===== src/rtl/level_meter_if.sv =====
// Sample-in / level-out bundle between a sample source and level_meter.
// The master drives samples and observes the display strobe, level and clip.
interface level_meter_if #(
  parameter int SAMPLE_WIDTH = 12,
  parameter int IN_WIDTH     = 8
);
  logic                    in_valid;
  logic [SAMPLE_WIDTH-1:0] sample;
  logic                    en;
  logic [IN_WIDTH-1:0]     data;
  logic                    clip;

  modport master (output in_valid, sample, input en, data, clip);
  modport slave  (input in_valid, sample, output en, data, clip);
endinterface


===== src/rtl/level_meter.sv =====
// Peak-hold level meter with linear decay feeding an LED bar display.
// Optional clip indicator is built only when LEVEL_METER_CLIP_EN is defined.
module level_meter #(
  parameter int SAMPLE_WIDTH = 12,
  parameter int IN_WIDTH     = 8,
  parameter int UPDATE_DIV   = 1000,
  parameter int HOLD_UPDATES = 8,
  parameter int DECAY_STEP   = 1
) (
  input  logic         clk,
  input  logic         rst,
  level_meter_if.slave bus
);

  localparam int MAG_W  = SAMPLE_WIDTH - 1;
  localparam int CNT_W  = (UPDATE_DIV > 1) ? $clog2(UPDATE_DIV) : 1;
  localparam int HOLD_W = (HOLD_UPDATES > 0) ? $clog2(HOLD_UPDATES + 1) : 1;

  localparam logic [CNT_W-1:0]    CNT_LAST  = CNT_W'(UPDATE_DIV - 1);
  localparam logic [HOLD_W-1:0]   HOLD_LOAD = HOLD_W'(HOLD_UPDATES);
  localparam logic [IN_WIDTH-1:0] STEP      = IN_WIDTH'(DECAY_STEP);

  localparam logic [0:0] ST_DECAY = 1'b0;
  localparam logic [0:0] ST_HOLD  = 1'b1;

  logic [SAMPLE_WIDTH-1:0] neg_sample;
  logic [MAG_W-1:0]        mag;
  logic [IN_WIDTH-1:0]     lvl;

  logic [CNT_W-1:0]    cnt_q, cnt_d;
  logic                tick;
  logic [0:0]          state_q, state_d;
  logic [IN_WIDTH-1:0] peak_q, peak_d;
  logic [HOLD_W-1:0]   hold_q, hold_d;
  logic                capture;
  logic                en_q, en_d;
  logic [IN_WIDTH-1:0] data_q, data_d;

  // Negating the most-negative code leaves the sign bit set; that case saturates.
  always_comb begin
    neg_sample = -bus.sample;
    if (bus.sample[SAMPLE_WIDTH-1]) begin
      if (neg_sample[SAMPLE_WIDTH-1]) begin
        mag = '1;
      end else begin
        mag = neg_sample[MAG_W-1:0];
      end
    end else begin
      mag = bus.sample[MAG_W-1:0];
    end
    lvl = IN_WIDTH'(mag >> (MAG_W - IN_WIDTH));
  end

  assign tick    = (cnt_q == CNT_LAST);
  assign cnt_d   = tick ? '0 : cnt_q + 1'b1;
  assign capture = bus.in_valid && (lvl >= peak_q);

  always_comb begin
    state_d = state_q;
    peak_d  = peak_q;
    hold_d  = hold_q;
    if (capture) begin
      // A capture on a tick cycle swallows that tick's hold/decay step.
      peak_d  = lvl;
      hold_d  = HOLD_LOAD;
      state_d = ST_HOLD;
    end else if (tick) begin
      if (state_q == ST_HOLD) begin
        if (hold_q != '0) begin
          hold_d = hold_q - 1'b1;
        end
        if (hold_q <= 1) begin
          state_d = ST_DECAY;
        end
      end else begin
        peak_d = (peak_q > STEP) ? peak_q - STEP : '0;
      end
    end
  end

  assign en_d   = tick;
  assign data_d = tick ? peak_d : data_q;

  always_ff @(posedge clk or negedge rst) begin
    if (!rst) begin
      cnt_q   <= '0;
      state_q <= ST_DECAY;
      peak_q  <= '0;
      hold_q  <= '0;
      en_q    <= 1'b0;
      data_q  <= '0;
    end else begin
      cnt_q   <= cnt_d;
      state_q <= state_d;
      peak_q  <= peak_d;
      hold_q  <= hold_d;
      en_q    <= en_d;
      data_q  <= data_d;
    end
  end

  assign bus.en   = en_q;
  assign bus.data = data_q;

`ifdef LEVEL_METER_CLIP_EN
  localparam logic [SAMPLE_WIDTH-1:0] MAX_POS  = {1'b0, {(SAMPLE_WIDTH-1){1'b1}}};
  localparam logic [SAMPLE_WIDTH-1:0] MOST_NEG = {1'b1, {(SAMPLE_WIDTH-1){1'b0}}};

  logic              clip_event;
  logic              clip_q, clip_d;
  logic [HOLD_W-1:0] clip_cnt_q, clip_cnt_d;

  assign clip_event = bus.in_valid && ((bus.sample == MAX_POS) || (bus.sample == MOST_NEG));

  always_comb begin
    clip_d     = clip_q;
    clip_cnt_d = clip_cnt_q;
    if (clip_event) begin
      clip_d     = 1'b1;
      clip_cnt_d = HOLD_LOAD;
    end else if (tick && (clip_cnt_q != '0)) begin
      clip_cnt_d = clip_cnt_q - 1'b1;
      if (clip_cnt_q == 1) begin
        clip_d = 1'b0;
      end
    end
  end

  always_ff @(posedge clk or negedge rst) begin
    if (!rst) begin
      clip_q     <= 1'b0;
      clip_cnt_q <= '0;
    end else begin
      clip_q     <= clip_d;
      clip_cnt_q <= clip_cnt_d;
    end
  end

  assign bus.clip = clip_q;
`else
  assign bus.clip = 1'b0;
`endif

endmodule


===== src/flat_wrapper.sv =====
// flat-port wrapper written by rule: the top's interface ports become plain ports
module level_meter_flat 
#(
  parameter int SAMPLE_WIDTH = 12,
  parameter int IN_WIDTH     = 8,
  parameter int UPDATE_DIV   = 1000,
  parameter int HOLD_UPDATES = 8,
  parameter int DECAY_STEP   = 1
)
  (clk, rst, bus_in_valid, bus_sample, bus_en, bus_data, bus_clip);
  level_meter_if #(.SAMPLE_WIDTH(SAMPLE_WIDTH), .IN_WIDTH(IN_WIDTH)) bus_i ();
  input  logic clk;
  input  logic rst;
  input wire logic [$bits(bus_i.in_valid)-1:0] bus_in_valid;
  input wire logic [$bits(bus_i.sample)-1:0] bus_sample;
  output wire logic [$bits(bus_i.en)-1:0] bus_en;
  output wire logic [$bits(bus_i.data)-1:0] bus_data;
  output wire logic [$bits(bus_i.clip)-1:0] bus_clip;
  assign bus_i.in_valid = bus_in_valid;
  assign bus_i.sample = bus_sample;
  assign bus_en = bus_i.en;
  assign bus_data = bus_i.data;
  assign bus_clip = bus_i.clip;
  level_meter #(.SAMPLE_WIDTH(SAMPLE_WIDTH), .IN_WIDTH(IN_WIDTH), .UPDATE_DIV(UPDATE_DIV), .HOLD_UPDATES(HOLD_UPDATES), .DECAY_STEP(DECAY_STEP)) u_core (.clk(clk), .rst(rst), .bus(bus_i));
endmodule

===== config.mk =====
export PLATFORM = asap7
export DESIGN_NAME = level_meter_flat
export DESIGN_NICKNAME = d
export VERILOG_FILES = /design/src/rtl/level_meter_if.sv /design/src/rtl/level_meter.sv /design/src/flat_wrapper.sv
export SDC_FILE = /design/constraint.sdc
export NUM_CORES = 1
export LEC_CHECK = 0
export ABC_CLOCK_PERIOD_IN_PS = 460
export BUFFER_PORTS_ARGS = -buffer_cell BUFx2_ASAP7_75t_R
export CAP_MARGIN = 15
export CORE_UTILIZATION = 40
export CORNER = TC
export DETAILED_ROUTE_END_ITERATION = 10
export PLACE_DENSITY_LB_ADDON = 0.3
export SLEW_MARGIN = 20
export SYNTH_ARGS = -nofsm -noshare
export SYNTH_HDL_FRONTEND = slang
export SYNTH_SLANG_ARGS = --single-unit

===== constraint.sdc =====
# times in ps, capacitances in fF
create_clock -name clk -period 460 [get_ports clk]
set_clock_uncertainty 10 [all_clocks]
set_input_delay 69 -clock clk [delete_from_list [all_inputs] [get_ports clk]]
set_output_delay 69 -clock clk [all_outputs]
set_load 1 [all_outputs]

# == Yosys cells after proc, flatten, opt, wreduce, memory -nomap -nowiden ==
# Index checks and enable logic that the tools add are counted.
# totals
reg_bits,32
latch_bits,0
ram_bits,0
mem_bits_ro,0
out_inout_bits,10
word_cells,35
memories,0
# classes
addsub,4
mul,0
div,0
order_cmp,3
eq_ne,1
shift,0
n_mux,15
bitwise_logic,0
reduce_logical,6
# ops
op,count
$mux W8,4
$mux W11,2
$mux W4,4
$neg A12 Y12,1
$add A10 B1 Y10 const B,1
$eq A10 B10 Y1 const B,1
$mux W10,1
$ge A8 B8 Y1,1
$gt A8 B1 Y1 const B,1
$sub A8 B1 Y8 const B,1
$reduce_bool A2 Y1,3
$le A4 B1 Y1 const B,1
$mux W1,4
$reduce_bool A4 Y1,1
$sub A4 B1 Y4 const B,1
$reduce_and A3 Y1,1
$logic_and A1 B1 Y1,1

# == Logic depth before layout (Yosys ltp) ==
# Gate-level depths: netlist of the first run.
# logic_depth
depth_word,7
depth_mapped,10
depth_no_buf,9

# == Worst setup path after synthesis of the first run ==
# OpenSTA, ideal clock, no wires.
# synth_timing
path_type,input -> register
startpoint,input port bus_sample[7]
endpoint,"register u_core.data_q[0], in the netlist u_core.bus.data[0]"
setup_ps,28.1
arrival_ps,387.9
required_time_ps,421.9
setup_slack_ps,34.0
path_stages,9
path_buffers,1
cell_sequence,OR4x2 -> OR5x1 -> OA211x2 -> XOR2x2 -> AND5x1 -> AOI22x1 -> BUFx6f -> AO21x1 -> OAI22x1
# synth_between
elab_chain_cells,6
# synth_rtl
element,line_no,source
from (decl),flat_wrapper.sv:15,input wire logic [$bits(bus_i.sample)-1:0] bus_sample;
$neg A12 Y12,level_meter.sv:41,neg_sample = -bus.sample;
$mux W11,level_meter.sv:43,if (neg_sample[SAMPLE_WIDTH-1]) begin
$mux W11 (*),level_meter.sv:42,if (bus.sample[SAMPLE_WIDTH-1]) begin
$ge A8 B8 Y1,level_meter.sv:56,assign capture = bus.in_valid && (lvl >= peak_q);
$logic_and A1 B1 Y1,level_meter.sv:56,
$mux W8 (*),level_meter.sv:62,if (capture) begin
to (signal assigned),level_meter.sv:98,data_q <= data_d;
to (decl),level_meter.sv:37,"logic [IN_WIDTH-1:0] data_q, data_d;"
# Mark *: on every way between the ends. The rest lies on a longest branch, timed or not.
# A chain may end at the register's enable or synchronous reset.

# == Worst setup path in the final report of the first run ==
# layout_timing
startpoint,register u_core.cnt_q[0]
endpoint,register u_core.hold_q[2]
# layout_between
elab_chain_cells,3
# layout_rtl
element,line_no,source
from (decl),level_meter.sv:30,"logic [CNT_W-1:0] cnt_q, cnt_d;"
from (signal assigned),level_meter.sv:93,cnt_q <= cnt_d;
$eq A10 B10 Y1,level_meter.sv:54,assign tick = (cnt_q == CNT_LAST);
$reduce_bool A2 Y1 (no source line),--,
$reduce_and A3 Y1 (no source line),--,
to (signal assigned),level_meter.sv:96,hold_q <= hold_d;
to (decl),level_meter.sv:34,"logic [HOLD_W-1:0] hold_q, hold_d;"
# Every way passes these cells.

==> results of run 1 <==
==> synth_stat cells, types with 6 or more instances <==
cell type / count / area, µm²
OA21x2: 6 / 0.612
OA31x2: 7 / 1.53
OAI21x1: 8 / 0.933
AND2x2: 14 / 1.22
INVx1: 25 / 1.09
NAND2x1: 9 / 0.787
OR3x1: 8 / 0.700
OA211x2: 10 / 1.17
OR2x2: 12 / 1.05
XNOR2x2: 8 / 1.28
AND3x1: 10 / 0.875
AO21x1: 9 / 0.787
NOR2x1: 17 / 1.49
DFFASRHQNx1: 32 / 12.1
==> how the worst max path moves through the flow <==
stage	startpoint	depth (start not counted)	endpoint
floorplan	bus_sample[7]	9	u_core.bus.data[0]
global placement	bus_sample[7]	10	u_core.bus.data[0]
detailed placement	bus_sample[4]	10	u_core.bus.data[3]
CTS	u_core.cnt_q[0]	8	u_core.hold_q[2]
global route	u_core.cnt_q[0]	8	u_core.hold_q[2]
finish	u_core.cnt_q[0]	8	u_core.hold_q[2]
==> logic make-up after synthesis <==
group,after synthesis,synth area share
compound gates,56,0.229
xor+xnor,13,0.0645
fa+ha+maj,1,0.00406
buf+inv,33,0.0587
flops,32,0.375
other cells,2,0.00271
simple gates,90,0.266
==> cells in the final DEF (no fill, tap or decap), types with 2 or more instances in the layout <==
cell type / Yosys / layout
AND2x2: 14 / 14
AND3x1: 10 / 10
AND4x1: 4 / 4
AO21x1: 9 / 9
AO22x1: 2 / 2
AOI21x1: 3 / 3
AOI22x1: 2 / 2
BUFx2: 5 / 28
BUFx3: 0 / 4
DFFASRHQNx1: 32 / 32
INVx1: 25 / 25
NAND2x1: 9 / 9
NAND3x1: 3 / 3
NOR2x1: 17 / 17
NOR3x1: 3 / 3
OA211x2: 10 / 10
OA21x2: 6 / 6
OA22x2: 2 / 2
OA31x2: 7 / 7
OAI21x1: 8 / 8
OR2x2: 12 / 12
OR3x1: 8 / 8
OR4x1: 5 / 5
OR5x1: 3 / 3
TIEHIx1: 1 / 32
XNOR2x2: 8 / 8
XOR2x2: 5 / 5
==> critical path, cell delays in order, from the launching register on <==
cell	delay (ps)
DFFASRHQNx1	79
OR3x1	50
OR5x1	51
OR4x1	69
NOR2x1	27
AND3x1	39
AND2x2	27
XNOR2x2	22
AND2x2	20
==> through the flow <==
step	cells	util
6_report	350	0.489
5_1_grt	350	0.489
4_1_cts	350	0.489
3_5_place_dp	342	0.479
3_3_place_gp	342	0.479
2_1_floorplan	258	-
==> cell type report <==
type / instances / area [µm²]
clock buffer: 6 / 0.569
clock inverter: 2 / 0.160
fill: 440 / 39.4
inverter: 25 / 1.09
multi-input combinational: 160 / 18.2
sequential: 32 / 12.1
tap: 64 / 1.87
tie: 33 / 1.44
timing repair buffer: 28 / 2.17
==> flip-flops by register name (all words and copies together), names as in the netlist <==
register / flops
u_core.bus.data: 8
u_core.bus.en: 1
u_core.cnt_q: 10
u_core.hold_q: 4
u_core.peak_q: 8
u_core.state_q: 1
==> layer usage <==
metal	track usage	up-vias
M1	-	876
M2	0.128	1240
M3	0.106	74
M4	0.0149	16
M5	0.0192	0
M6	0	0
M7	0	-
==> where the power goes <==
group,internal (mW),switching (mW),total [mW]
logic,0.0532,0.0479,0.101
clock network,0.0221,0.0298,0.0519
registers,0.0738,0.0165,0.0904
==> impl_metrics.prom, run 1 <==
# TYPE chip_impl_metric gauge
chip_impl_metric{name="h-tree-depth",unit=""} 2
chip_impl_metric{name="setup_viol",unit=""} 0
chip_impl_metric{name="synth.cell_area",unit="µm²"} 32.3
chip_impl_metric{name="rows",unit=""} 32
chip_impl_metric{name="initial_core_util",unit=""} 0.420
chip_impl_metric{name="fp.dieW",unit="µm"} 11.0
chip_impl_metric{name="holdWs",unit="ps"} 24.9
chip_impl_metric{name="slew_violations",unit=""} 0
chip_impl_metric{name="numPortBuffers",unit=""} 23
chip_impl_metric{name="cp.required",unit="ps"} 486
chip_impl_metric{name="synthDistinctLibCells",unit=""} 38
chip_impl_metric{name="ff2ff_path_depth",unit=""} 8
chip_impl_metric{name="post_synth.cell_area_avg",unit="µm²"} 0.142
chip_impl_info{name="r2r-end",value="u_core.hold_q[2]"} 1
chip_impl_metric{name="drt-wirelength-per-cell",unit="µm"} 1.49
chip_impl_info{name="highest-signal-layer",value="M5"} 1
chip_impl_metric{name="postSynthRegisterBits",unit=""} 32
chip_impl_metric{name="final_hold_viol_count",unit=""} 0
chip_impl_metric{name="antenna_cells",unit=""} 0
chip_impl_metric{name="total_neg_setup_slack",unit="ps"} 0
chip_impl_metric{name="route.detailed.drc",unit=""} 0
chip_impl_metric{name="stdcell_area",unit="µm²"} 37.6
chip_impl_metric{name="dr_wl_m3",unit="µm"} 255
chip_impl_metric{name="max_cap_violations",unit=""} 0
chip_impl_metric{name="detailed_route_iter0_violations",unit=""} 33
chip_impl_info{name="unrepaired_setup_endpoints_after_global_routing",value="false"} 1
chip_impl_info{name="min-delay-path-class",value="input pin to async pin"} 1
chip_impl_metric{name="max-slew-margin-rel",unit=""} 0.571
chip_impl_metric{name="setup_slack",unit="ps"} 48.6
chip_impl_metric{name="overall_die_height",unit="µm"} 11.0
chip_impl_metric{name="place.detailed.hpwl",unit="µm"} 414
chip_impl_metric{name="globalRoute.totalOverflow",unit=""} 0
chip_impl_metric{name="die-area",unit="µm²"} 121
chip_impl_metric{name="layout-drive-gt1-share",unit=""} 0.371
chip_impl_metric{name="drt-vias-per-instance",unit=""} 6.30
chip_impl_metric{name="globalRouteTotalUtil",unit=""} 0.0548
chip_impl_info{name="cp-end-kind",value="flop"} 1
chip_impl_metric{name="clock_latency",unit="ps"} 52
chip_impl_metric{name="power.total",unit="mW"} 0.243
chip_impl_metric{name="clkSlewWorstSetupHoldPaths",unit="ps"} 34
chip_impl_metric{name="nets",unit=""} 300
chip_impl_metric{name="worst_ep_arrival",unit="ps"} 437
chip_impl_metric{name="sequential_to_total_area_share_from_yosys_stat",unit=""} 0.375
chip_impl_metric{name="fmaxAchievable",unit="MHz"} 2430
chip_impl_metric{name="power.ir.vdd_worst",unit="µV"} 1590
chip_impl_metric{name="measured_slew_at_the_worst_slew_check_pin",unit="ps"} 137
chip_impl_metric{name="netlist_instances",unit=""} 227
chip_impl_metric{name="post_dp_cell_area",unit="µm²"} 36.9
chip_impl_metric{name="route.layer.m2.wl",unit="µm"} 223
chip_impl_metric{name="reg2reg_setup_slack",unit="ps"} 49
chip_impl_metric{name="m4_wirelength",unit="µm"} 29
chip_impl_metric{name="timing.critical_path.fanout_max",unit=""} 10
chip_impl_info{name="worstReg2RegStart",value="u_core.cnt_q[0]"} 1
chip_impl_metric{name="flow.area_growth_from_synthesis",unit="%"} 16.5
chip_impl_info{name="cp-start-kind",value="flop"} 1
chip_impl_metric{name="cts.sinks",unit=""} 32
chip_impl_info{name="run_status",value="complete, no violations"} 1
chip_impl_metric{name="cellLeakagePower",unit="nW"} 26.8
chip_impl_metric{name="cts.path.max_buffers",unit=""} 2
chip_impl_metric{name="globalplace.congestion",unit=""} 0.516
chip_impl_metric{name="period_needed",unit="ps"} 411
chip_impl_metric{name="grt_pass1_vias",unit=""} 2029
chip_impl_metric{name="wire_length_after_detailed_routing",unit="µm"} 523
chip_impl_info{name="tritoncts",value="done"} 1
chip_impl_metric{name="tritoncts.num_buffers",unit=""} 5
chip_impl_metric{name="core",unit="µm²"} 77.0
chip_impl_metric{name="grt_first_pass_wirelength",unit="µm"} 887
chip_impl_info{name="crit_type",value="flop to flop"} 1
chip_impl_info{name="synth-main-ff-cell",value="DFFASRHQNx1"} 1
chip_impl_metric{name="detail_route.first_pass.iterations",unit=""} 2
chip_impl_metric{name="pre_cts_ws",unit="ps"} 14.0
chip_impl_metric{name="detailroute.via_count",unit=""} 2206
chip_impl_metric{name="period_share",unit=""} 0.894
chip_impl_metric{name="synthArstFlopShare",unit=""} 1.00
chip_impl_metric{name="powerDensity",unit="nW/µm²"} 6470
chip_impl_metric{name="antenna_violating_nets_post_route",unit=""} 0
chip_impl_info{name="clockRootBuffer",value="BUFx2"} 1
chip_impl_metric{name="ys_warn_count",unit=""} 1
chip_impl_metric{name="cts-resized-gates",unit=""} 0
chip_impl_metric{name="cts_hold_repair.buffers",unit=""} 0
chip_impl_metric{name="post_cts_setup_buffer_count",unit=""} 0
chip_impl_metric{name="design.portCount",unit=""} 25
chip_impl_metric{name="pin_count_of_the_biggest_net_entering_global_routing",unit=""} 33
No activity file was read; power rests on OpenSTA's default activity.
==> run 2, diff against run 1 <==
==> constraint.sdc (replaced) <==
# times in ps, capacitances in fF
create_clock -name clk -period 460 [get_ports clk]
set_clock_uncertainty 10 [all_clocks]
set_input_delay 46 -clock clk [delete_from_list [all_inputs] [get_ports clk]]
set_output_delay 46 -clock clk [all_outputs]
set_load 1 [all_outputs]
==> run 2 against run 1 <==
Effect of this change:
- sequential share of layout area rose by 0.075 points
- combinational power hardly changed
- die area did not move
- count of clock-buffer cells in the layout increased by 1
- routed wire length is 1.5% higher
- power grew 0.72%
- via count is 2.2% lower
==> impl_metrics.prom, run 2 (synthesis results as in run 1) <==
# TYPE chip_impl_metric gauge
chip_impl_metric{name="detailroute.via_count",unit=""} 2158
chip_impl_metric{name="layout-drive-gt1-share",unit=""} 0.368
chip_impl_info{name="r2r-end",value="u_core.bus.data[6]"} 1
chip_impl_info{name="run_status",value="complete, no violations"} 1
chip_impl_metric{name="fp.dieW",unit="µm"} 11.0
chip_impl_metric{name="final_hold_viol_count",unit=""} 0
chip_impl_metric{name="antenna_violating_nets_post_route",unit=""} 0
chip_impl_metric{name="period_needed",unit="ps"} 397
chip_impl_metric{name="powerDensity",unit="nW/µm²"} 6530
chip_impl_metric{name="ff2ff_path_depth",unit=""} 8
chip_impl_metric{name="slew_violations",unit=""} 0
chip_impl_metric{name="cellLeakagePower",unit="nW"} 26.6
chip_impl_metric{name="detailed_route_iter0_violations",unit=""} 70
chip_impl_metric{name="cts-resized-gates",unit=""} 0
chip_impl_metric{name="globalplace.congestion",unit=""} 0.542
chip_impl_metric{name="cp.required",unit="ps"} 484
chip_impl_metric{name="max_cap_violations",unit=""} 0
chip_impl_metric{name="drt-vias-per-instance",unit=""} 6.18
chip_impl_metric{name="grt_pass1_vias",unit=""} 2059
chip_impl_info{name="cp-start-kind",value="flop"} 1
chip_impl_metric{name="h-tree-depth",unit=""} 2
chip_impl_metric{name="finalNonFillerCells",unit=""} 349
chip_impl_metric{name="tritoncts.num_buffers",unit=""} 5
chip_impl_metric{name="numPortBuffers",unit=""} 23
chip_impl_metric{name="timing.critical_path.fanout_max",unit=""} 7
chip_impl_metric{name="reg2reg_setup_slack",unit="ps"} 63
chip_impl_metric{name="route.detailed.drc",unit=""} 0
chip_impl_metric{name="final_core_utilization",unit=""} 0.488
chip_impl_metric{name="cts_hold_repair.buffers",unit=""} 0
chip_impl_metric{name="grt_first_pass_wirelength",unit="µm"} 906
chip_impl_metric{name="ff_latch_area",unit="µm²"} 12.1
chip_impl_info{name="clockRootBuffer",value="BUFx2"} 1
chip_impl_metric{name="max-slew-margin-rel",unit=""} 0.551
chip_impl_metric{name="post_cts_setup_buffer_count",unit=""} 0
chip_impl_metric{name="antenna_cells",unit=""} 0
chip_impl_metric{name="total_neg_setup_slack",unit="ps"} 0
chip_impl_metric{name="stdcell_area",unit="µm²"} 37.5
chip_impl_metric{name="cts.sinks",unit=""} 32
chip_impl_metric{name="fmaxAchievable",unit="MHz"} 2520
chip_impl_metric{name="place.detailed.hpwl",unit="µm"} 420
chip_impl_metric{name="setup_viol",unit=""} 0
chip_impl_metric{name="power.ir.vdd_worst",unit="µV"} 1660
chip_impl_metric{name="dp_cells",unit=""} 341
chip_impl_metric{name="rows",unit=""} 32
chip_impl_metric{name="wire_length_after_detailed_routing",unit="µm"} 531
chip_impl_metric{name="detail_route.first_pass.iterations",unit=""} 3
chip_impl_metric{name="initial_core_util",unit=""} 0.420
chip_impl_metric{name="post_dp_cell_area",unit="µm²"} 36.8
chip_impl_info{name="unrepaired_setup_endpoints_after_global_routing",value="false"} 1
chip_impl_info{name="layout.cells.most_common_list",value="DFFASRHQNx1 (32), TIEHIx1 (32), BUFx2 (28), INVx1 (25), NOR2x1 (17)"} 1
chip_impl_metric{name="measured_slew_at_the_worst_slew_check_pin",unit="ps"} 144
chip_impl_metric{name="filler_cell_count",unit=""} 414
chip_impl_metric{name="clock_latency",unit="ps"} 51
chip_impl_metric{name="globalRoute.totalOverflow",unit=""} 0
chip_impl_info{name="worstReg2RegStart",value="u_core.cnt_q[0]"} 1
chip_impl_info{name="largest_register",value="u_core.cnt_q"} 1
chip_impl_metric{name="drt-wirelength-per-cell",unit="µm"} 1.52
chip_impl_info{name="cp-end-kind",value="flop"} 1
chip_impl_metric{name="power.total",unit="mW"} 0.245
chip_impl_metric{name="nets",unit=""} 299
chip_impl_metric{name="globalRouteTotalUtil",unit=""} 0.0564
chip_impl_metric{name="pin_count_of_the_biggest_net_entering_global_routing",unit=""} 33
chip_impl_info{name="min-delay-path-class",value="input pin to async pin"} 1
chip_impl_metric{name="overall_die_height",unit="µm"} 11.0
chip_impl_metric{name="period_share",unit=""} 0.864
chip_impl_metric{name="worst_ep_arrival",unit="ps"} 422
chip_impl_metric{name="design.portCount",unit=""} 25
chip_impl_metric{name="multi_input_comb_area",unit="µm²"} 18.2
chip_impl_info{name="tritoncts",value="done"} 1
chip_impl_metric{name="core",unit="µm²"} 77.0
chip_impl_metric{name="die-area",unit="µm²"} 121
chip_impl_metric{name="clkSlewWorstSetupHoldPaths",unit="ps"} 31
chip_impl_metric{name="flow.area_growth_from_synthesis",unit="%"} 16.2
chip_impl_metric{name="cts.path.max_buffers",unit=""} 2
chip_impl_info{name="crit_type",value="flop to flop"} 1
chip_impl_metric{name="flip_flop_count_of_the_largest_register_all_copies_and_words_added",unit=""} 10
run 2: cell types whose count changed in the layout (fill, tap and decap cells not counted):
cell and delta:
INVx4 -1, BUFx10 -1, BUFx6f -1, BUFx8 +2
run 2: worst max-delay path: stages, from the launching register on:
cell and delay, ps:
DFFASRHQNx1 78, OR3x1 49, OR3x1 38, INVx1 33, AND3x1 48, AND3x1 37, XNOR2x2 27, AND3x1 28
OA31x2 29
run 2: power by group:
part           internal (mW)  switching, mW  total, mW
sequential            0.0739         0.0170     0.0909
combinational         0.0519         0.0475     0.0994
clock                 0.0264         0.0284     0.0548
run 2: routing by layer:
metal	GRT usage	up-vias	routed length, µm
M1	-	874	-
M2	0.130	1207	225
M3	0.111	60	262
M4	0.0135	17	26
M5	0.0206	0	17
M6	0	0	0
M7	0	-	0
run 2: worst max path at each step:
stage / startpoint / slack [ps] / endpoint
3_3_place_gp: bus_sample[4] / 29 / u_core.bus.data[3]
6_report: u_core.cnt_q[0] / 63 / u_core.bus.data[6]
4_1_cts: u_core.cnt_q[0] / 62 / u_core.bus.data[6]
3_5_place_dp: bus_sample[4] / 24 / u_core.bus.data[5]
5_1_grt: u_core.cnt_q[0] / 52 / u_core.bus.data[6]
2_1_floorplan: bus_sample[7] / 57 / u_core.bus.data[0]
run 2: per-stage QoR:
step,hold WS [ps],setup WS (ps)
2_1_floorplan,14.8,57.0
3_3_place_gp,46.6,28.8
3_5_place_dp,47.0,24.1
4_1_cts,5.00,62.4
5_1_grt,4.38,51.7
6_report,2.63,62.6
run 2: final cells by class:
type                       instances  share of cell area
timing repair buffer              27              0.0540
tap                               64              0.0497
multi-input combinational        160               0.485
inverter                          25              0.0291
clock buffer                       7              0.0190
tie                               33              0.0384
clock inverter                     1             0.00194
sequential                        32               0.323
==> run 3, diff against run 2 <==
ABC_AREA = 1   (was default)
REMOVE_ABC_BUFFERS = 1   (was default)
==> run 3 against run 2 <==
Effect of this change:
- die area is 18% higher
- setup slack better by 1.5 ps
- global-route usage is 0.35 points higher
- largest cell class unchanged
- largest power group unchanged
==> impl_metrics.prom, run 3 <==
# TYPE chip_impl_metric gauge
chip_impl_info{name="run_status",value="complete, no violations"} 1
chip_impl_info{name="synth_area_leader_cell",value="DFFASRHQNx1"} 1
chip_impl_metric{name="synthDistinctLibCells",unit=""} 31
chip_impl_metric{name="m4_wirelength",unit="µm"} 57
chip_impl_metric{name="detail_route.first_pass.iterations",unit=""} 3
chip_impl_metric{name="power.ir.vdd_worst",unit="µV"} 1850
chip_impl_metric{name="postSynthRegisterBits",unit=""} 32
chip_impl_metric{name="globalRouteTotalUtil",unit=""} 0.0599
chip_impl_info{name="cp-end-kind",value="flop"} 1
chip_impl_info{name="post_synth_main_area_contributors",value="DFFASRHQNx1 (31%), OAI21x1 (8.0%), NAND2x1 (6.6%)"} 1
chip_impl_metric{name="synthSimpleGateAreaFrac",unit=""} 0.338
chip_impl_metric{name="drt-vias-per-instance",unit=""} 5.88
chip_impl_metric{name="place.detailed.hpwl",unit="µm"} 534
chip_impl_metric{name="rows",unit=""} 36
chip_impl_metric{name="cts-resized-gates",unit=""} 0
chip_impl_metric{name="timing.critical_path.fanout_max",unit=""} 11
chip_impl_metric{name="setup_slack",unit="ps"} 64.1
chip_impl_metric{name="sequential_to_total_area_share_from_yosys_stat",unit=""} 0.307
chip_impl_metric{name="dr_wl_m3",unit="µm"} 302
chip_impl_metric{name="post_synth_xor_area_fraction",unit=""} 0.0488
chip_impl_info{name="synth.most_common_cell",value="INVx1"} 1
chip_impl_metric{name="final_hold_viol_count",unit=""} 0
chip_impl_metric{name="pin_count_of_the_biggest_net_entering_global_routing",unit=""} 33
chip_impl_metric{name="period_share",unit=""} 0.861
chip_impl_metric{name="clock_latency",unit="ps"} 51
chip_impl_metric{name="cellLeakagePower",unit="nW"} 32.2
chip_impl_metric{name="numPortBuffers",unit=""} 23
chip_impl_metric{name="clkSlewWorstSetupHoldPaths",unit="ps"} 32
chip_impl_metric{name="netlist.area_leader.share",unit=""} 0.307
chip_impl_metric{name="synth-compound-area-share",unit=""} 0.198
chip_impl_metric{name="layout-drive-gt1-share",unit=""} 0.272
chip_impl_metric{name="synth_adder_area_share",unit=""} 0.00665
chip_impl_metric{name="core",unit="µm²"} 96.1
chip_impl_metric{name="grt_pass1_vias",unit=""} 2528
chip_impl_metric{name="globalplace.congestion",unit=""} 0.532
chip_impl_metric{name="die-area",unit="µm²"} 142
chip_impl_metric{name="antenna_violating_nets_post_route",unit=""} 0
chip_impl_info{name="layout_commonest_cell",value="INVx1"} 1
chip_impl_info{name="min-delay-path-class",value="input pin to async pin"} 1
chip_impl_metric{name="cts.sinks",unit=""} 32
chip_impl_metric{name="design.portCount",unit=""} 25
chip_impl_metric{name="detailed_route_iter0_violations",unit=""} 20
chip_impl_metric{name="synth.cell_area",unit="µm²"} 39.5
chip_impl_metric{name="cts_hold_repair.buffers",unit=""} 0
chip_impl_metric{name="cp.required",unit="ps"} 499
chip_impl_metric{name="grt_first_pass_wirelength",unit="µm"} 1110
chip_impl_metric{name="powerDensity",unit="nW/µm²"} 6990
chip_impl_metric{name="overall_die_height",unit="µm"} 11.9
chip_impl_metric{name="globalRoute.totalOverflow",unit=""} 0
chip_impl_metric{name="route.layer.m2.wl",unit="µm"} 282
chip_impl_metric{name="detailroute.via_count",unit=""} 2612
chip_impl_metric{name="max_cap_violations",unit=""} 0
chip_impl_metric{name="share_comb_of_total_power",unit=""} 0.533
chip_impl_metric{name="nets",unit=""} 386
chip_impl_metric{name="period_needed",unit="ps"} 396
chip_impl_metric{name="initial_core_util",unit=""} 0.411
chip_impl_metric{name="max-slew-margin-rel",unit=""} 0.571
chip_impl_metric{name="filler_cell_count",unit=""} 524
chip_impl_info{name="crit_type",value="flop to flop"} 1
chip_impl_metric{name="h-tree-depth",unit=""} 2
chip_impl_metric{name="wire_length_after_detailed_routing",unit="µm"} 654
chip_impl_metric{name="p_switching",unit="mW"} 0.150
chip_impl_metric{name="total_neg_setup_slack",unit="ps"} 0
chip_impl_metric{name="post_cts_setup_buffer_count",unit=""} 0
chip_impl_metric{name="flip_flop_count_of_the_largest_register_all_copies_and_words_added",unit=""} 10
chip_impl_metric{name="fmaxAchievable",unit="MHz"} 2530
chip_impl_metric{name="antenna_cells",unit=""} 0
chip_impl_metric{name="synthArstFlopShare",unit=""} 1.00
chip_impl_metric{name="worst_ep_arrival",unit="ps"} 434
chip_impl_metric{name="flow.area_growth_from_synthesis",unit="%"} 12.8
chip_impl_metric{name="tritoncts.num_buffers",unit=""} 5
chip_impl_info{name="synth_comb_area_leader",value="simple AND/OR/NAND/NOR gates"} 1
chip_impl_metric{name="p_sw_frac",unit=""} 0.481
chip_impl_info{name="synth-main-ff-cell",value="DFFASRHQNx1"} 1
chip_impl_metric{name="setup_viol",unit=""} 0
chip_impl_metric{name="slew_violations",unit=""} 0
chip_impl_info{name="largest_register",value="u_core.cnt_q"} 1
chip_impl_metric{name="netlist_instances",unit=""} 317
chip_impl_info{name="post_synth_most_frequent_cells",value="INVx1 (48), DFFASRHQNx1 (32), NAND2x1 (30)"} 1
chip_impl_metric{name="seq_power_share",unit=""} 0.306
chip_impl_metric{name="post_synth.cell_area_avg",unit="µm²"} 0.125
chip_impl_info{name="cp-start-kind",value="flop"} 1
chip_impl_metric{name="measured_slew_at_the_worst_slew_check_pin",unit="ps"} 137
chip_impl_metric{name="internal-power",unit="mW"} 0.161
chip_impl_metric{name="drt-wirelength-per-cell",unit="µm"} 1.47
chip_impl_metric{name="share_clk_of_total_power",unit=""} 0.160
chip_impl_info{name="layout.cells.most_common_list",value="INVx1 (48), DFFASRHQNx1 (32), TIEHIx1 (32), NAND2x1 (30), BUFx2 (29)"} 1
chip_impl_metric{name="ys_warn_count",unit=""} 1
chip_impl_info{name="tritoncts",value="done"} 1
chip_impl_info{name="clockRootBuffer",value="BUFx2"} 1
chip_impl_metric{name="cts.path.max_buffers",unit=""} 2
chip_impl_metric{name="route.detailed.drc",unit=""} 0
chip_impl_metric{name="pre_cts_ws",unit="ps"} 39.9
chip_impl_info{name="unrepaired_setup_endpoints_after_global_routing",value="false"} 1
chip_impl_metric{name="fp.dieW",unit="µm"} 11.9
[run 3: changes by cell type after synthesis, sizes merged, moves of 6 or more]
cell | previous run | this run
INV | 25 | 61
AND3 | 10 | 20
OR3 | 8 | 2
OA31 | 7 | 0
OA211 | 10 | 0
OR2 | 12 | 0
AOI21 | 3 | 21
XNOR2 | 8 | 2
OAI21 | 8 | 27
NAND3 | 3 | 16
NOR2 | 17 | 34
OA21 | 6 | 14
NAND2 | 9 | 32
[run 3: logic make-up after synthesis]
group,after synthesis
compound gates,71
xor+xnor,12
fa+ha+maj,2
buf+inv,70
flops,32
other cells,2
simple gates,128
[run 3: worst max-delay path: stages, from the launching register on]
cell and delay (ps):
DFFASRHQNx1 72, NOR2x1 26, AND3x1 32, AND3x1 27
NAND2x1 31, INVx2 41, AND3x1 38, INVx1 27
OA21x2 27, INVx1 11, OAI21x1 12, NAND2x1 24
AOI21x1 13
[run 3: area by class of cell]
class | count | area, µm² | area share
multi-input cells | 213 | 23.3 | 0.524
flip-flops and latches | 32 | 12.1 | 0.272
inverters | 61 | 2.97 | 0.0668
well taps | 72 | 2.10 | 0.0472
repair buffers | 25 | 1.85 | 0.0416
tie cells | 33 | 1.44 | 0.0324
clock buffers | 7 | 0.612 | 0.0138
clock inverters | 1 | 0.0875 | 0.00196
[run 3: layer usage]
| metal | share of wire | global-route usage | vias to the layer above |
|---|---|---|---|
| M5 | 0.017 | 0.0137 | 0 |
| M1 | - | - | 1077 |
| M7 | 0 | 0 | - |
| M4 | 0.087 | 0.0144 | 13 |
| M3 | 0.46 | 0.116 | 106 |
| M2 | 0.43 | 0.149 | 1416 |
| M6 | 0 | 0 | 0 |
[run 3: stage by stage]
stage,power (mW),utilization,hold slack [ps],instances,area (µm²)
final,0.311,0.464,3.54,444,44.5
after global routing,0.325,0.464,5.62,444,44.5
after CTS,0.312,0.464,5.13,444,44.5
after detailed placement,0.263,0.456,46.6,436,43.8
after global placement,0.262,0.456,45.4,436,43.8
after floorplan,0.243,-,14.8,339,39.9
[run 3: final timing paths]
check	startpoint	endpoint	slack (ps)	cells after the start
worst max-delay path	u_core.cnt_q[6]	u_core.bus.data[5]	64	12
worst min-delay path	rst	u_core.cnt_q[8]	4	1
worst max register to register	u_core.cnt_q[6]	u_core.bus.data[5]	64	12
worst min register to register	u_core.hold_q[3]	u_core.hold_q[3]	45	1
max in group asynchronous	rst	u_core.bus.data[1]	405	1
min in group clk	bus_in_valid	u_core.peak_q[2]	39	4
[run 3: power by group through the flow]
stage	Combinational, mW	Sequential, mW	Clock [mW]
floorplan	0.148	0.0948	0
global placement	0.165	0.0974	0
detailed placement	0.166	0.0974	0
CTS	0.166	0.0950	0.0512
global route	0.175	0.0960	0.0539
finish	0.166	0.0953	0.0499
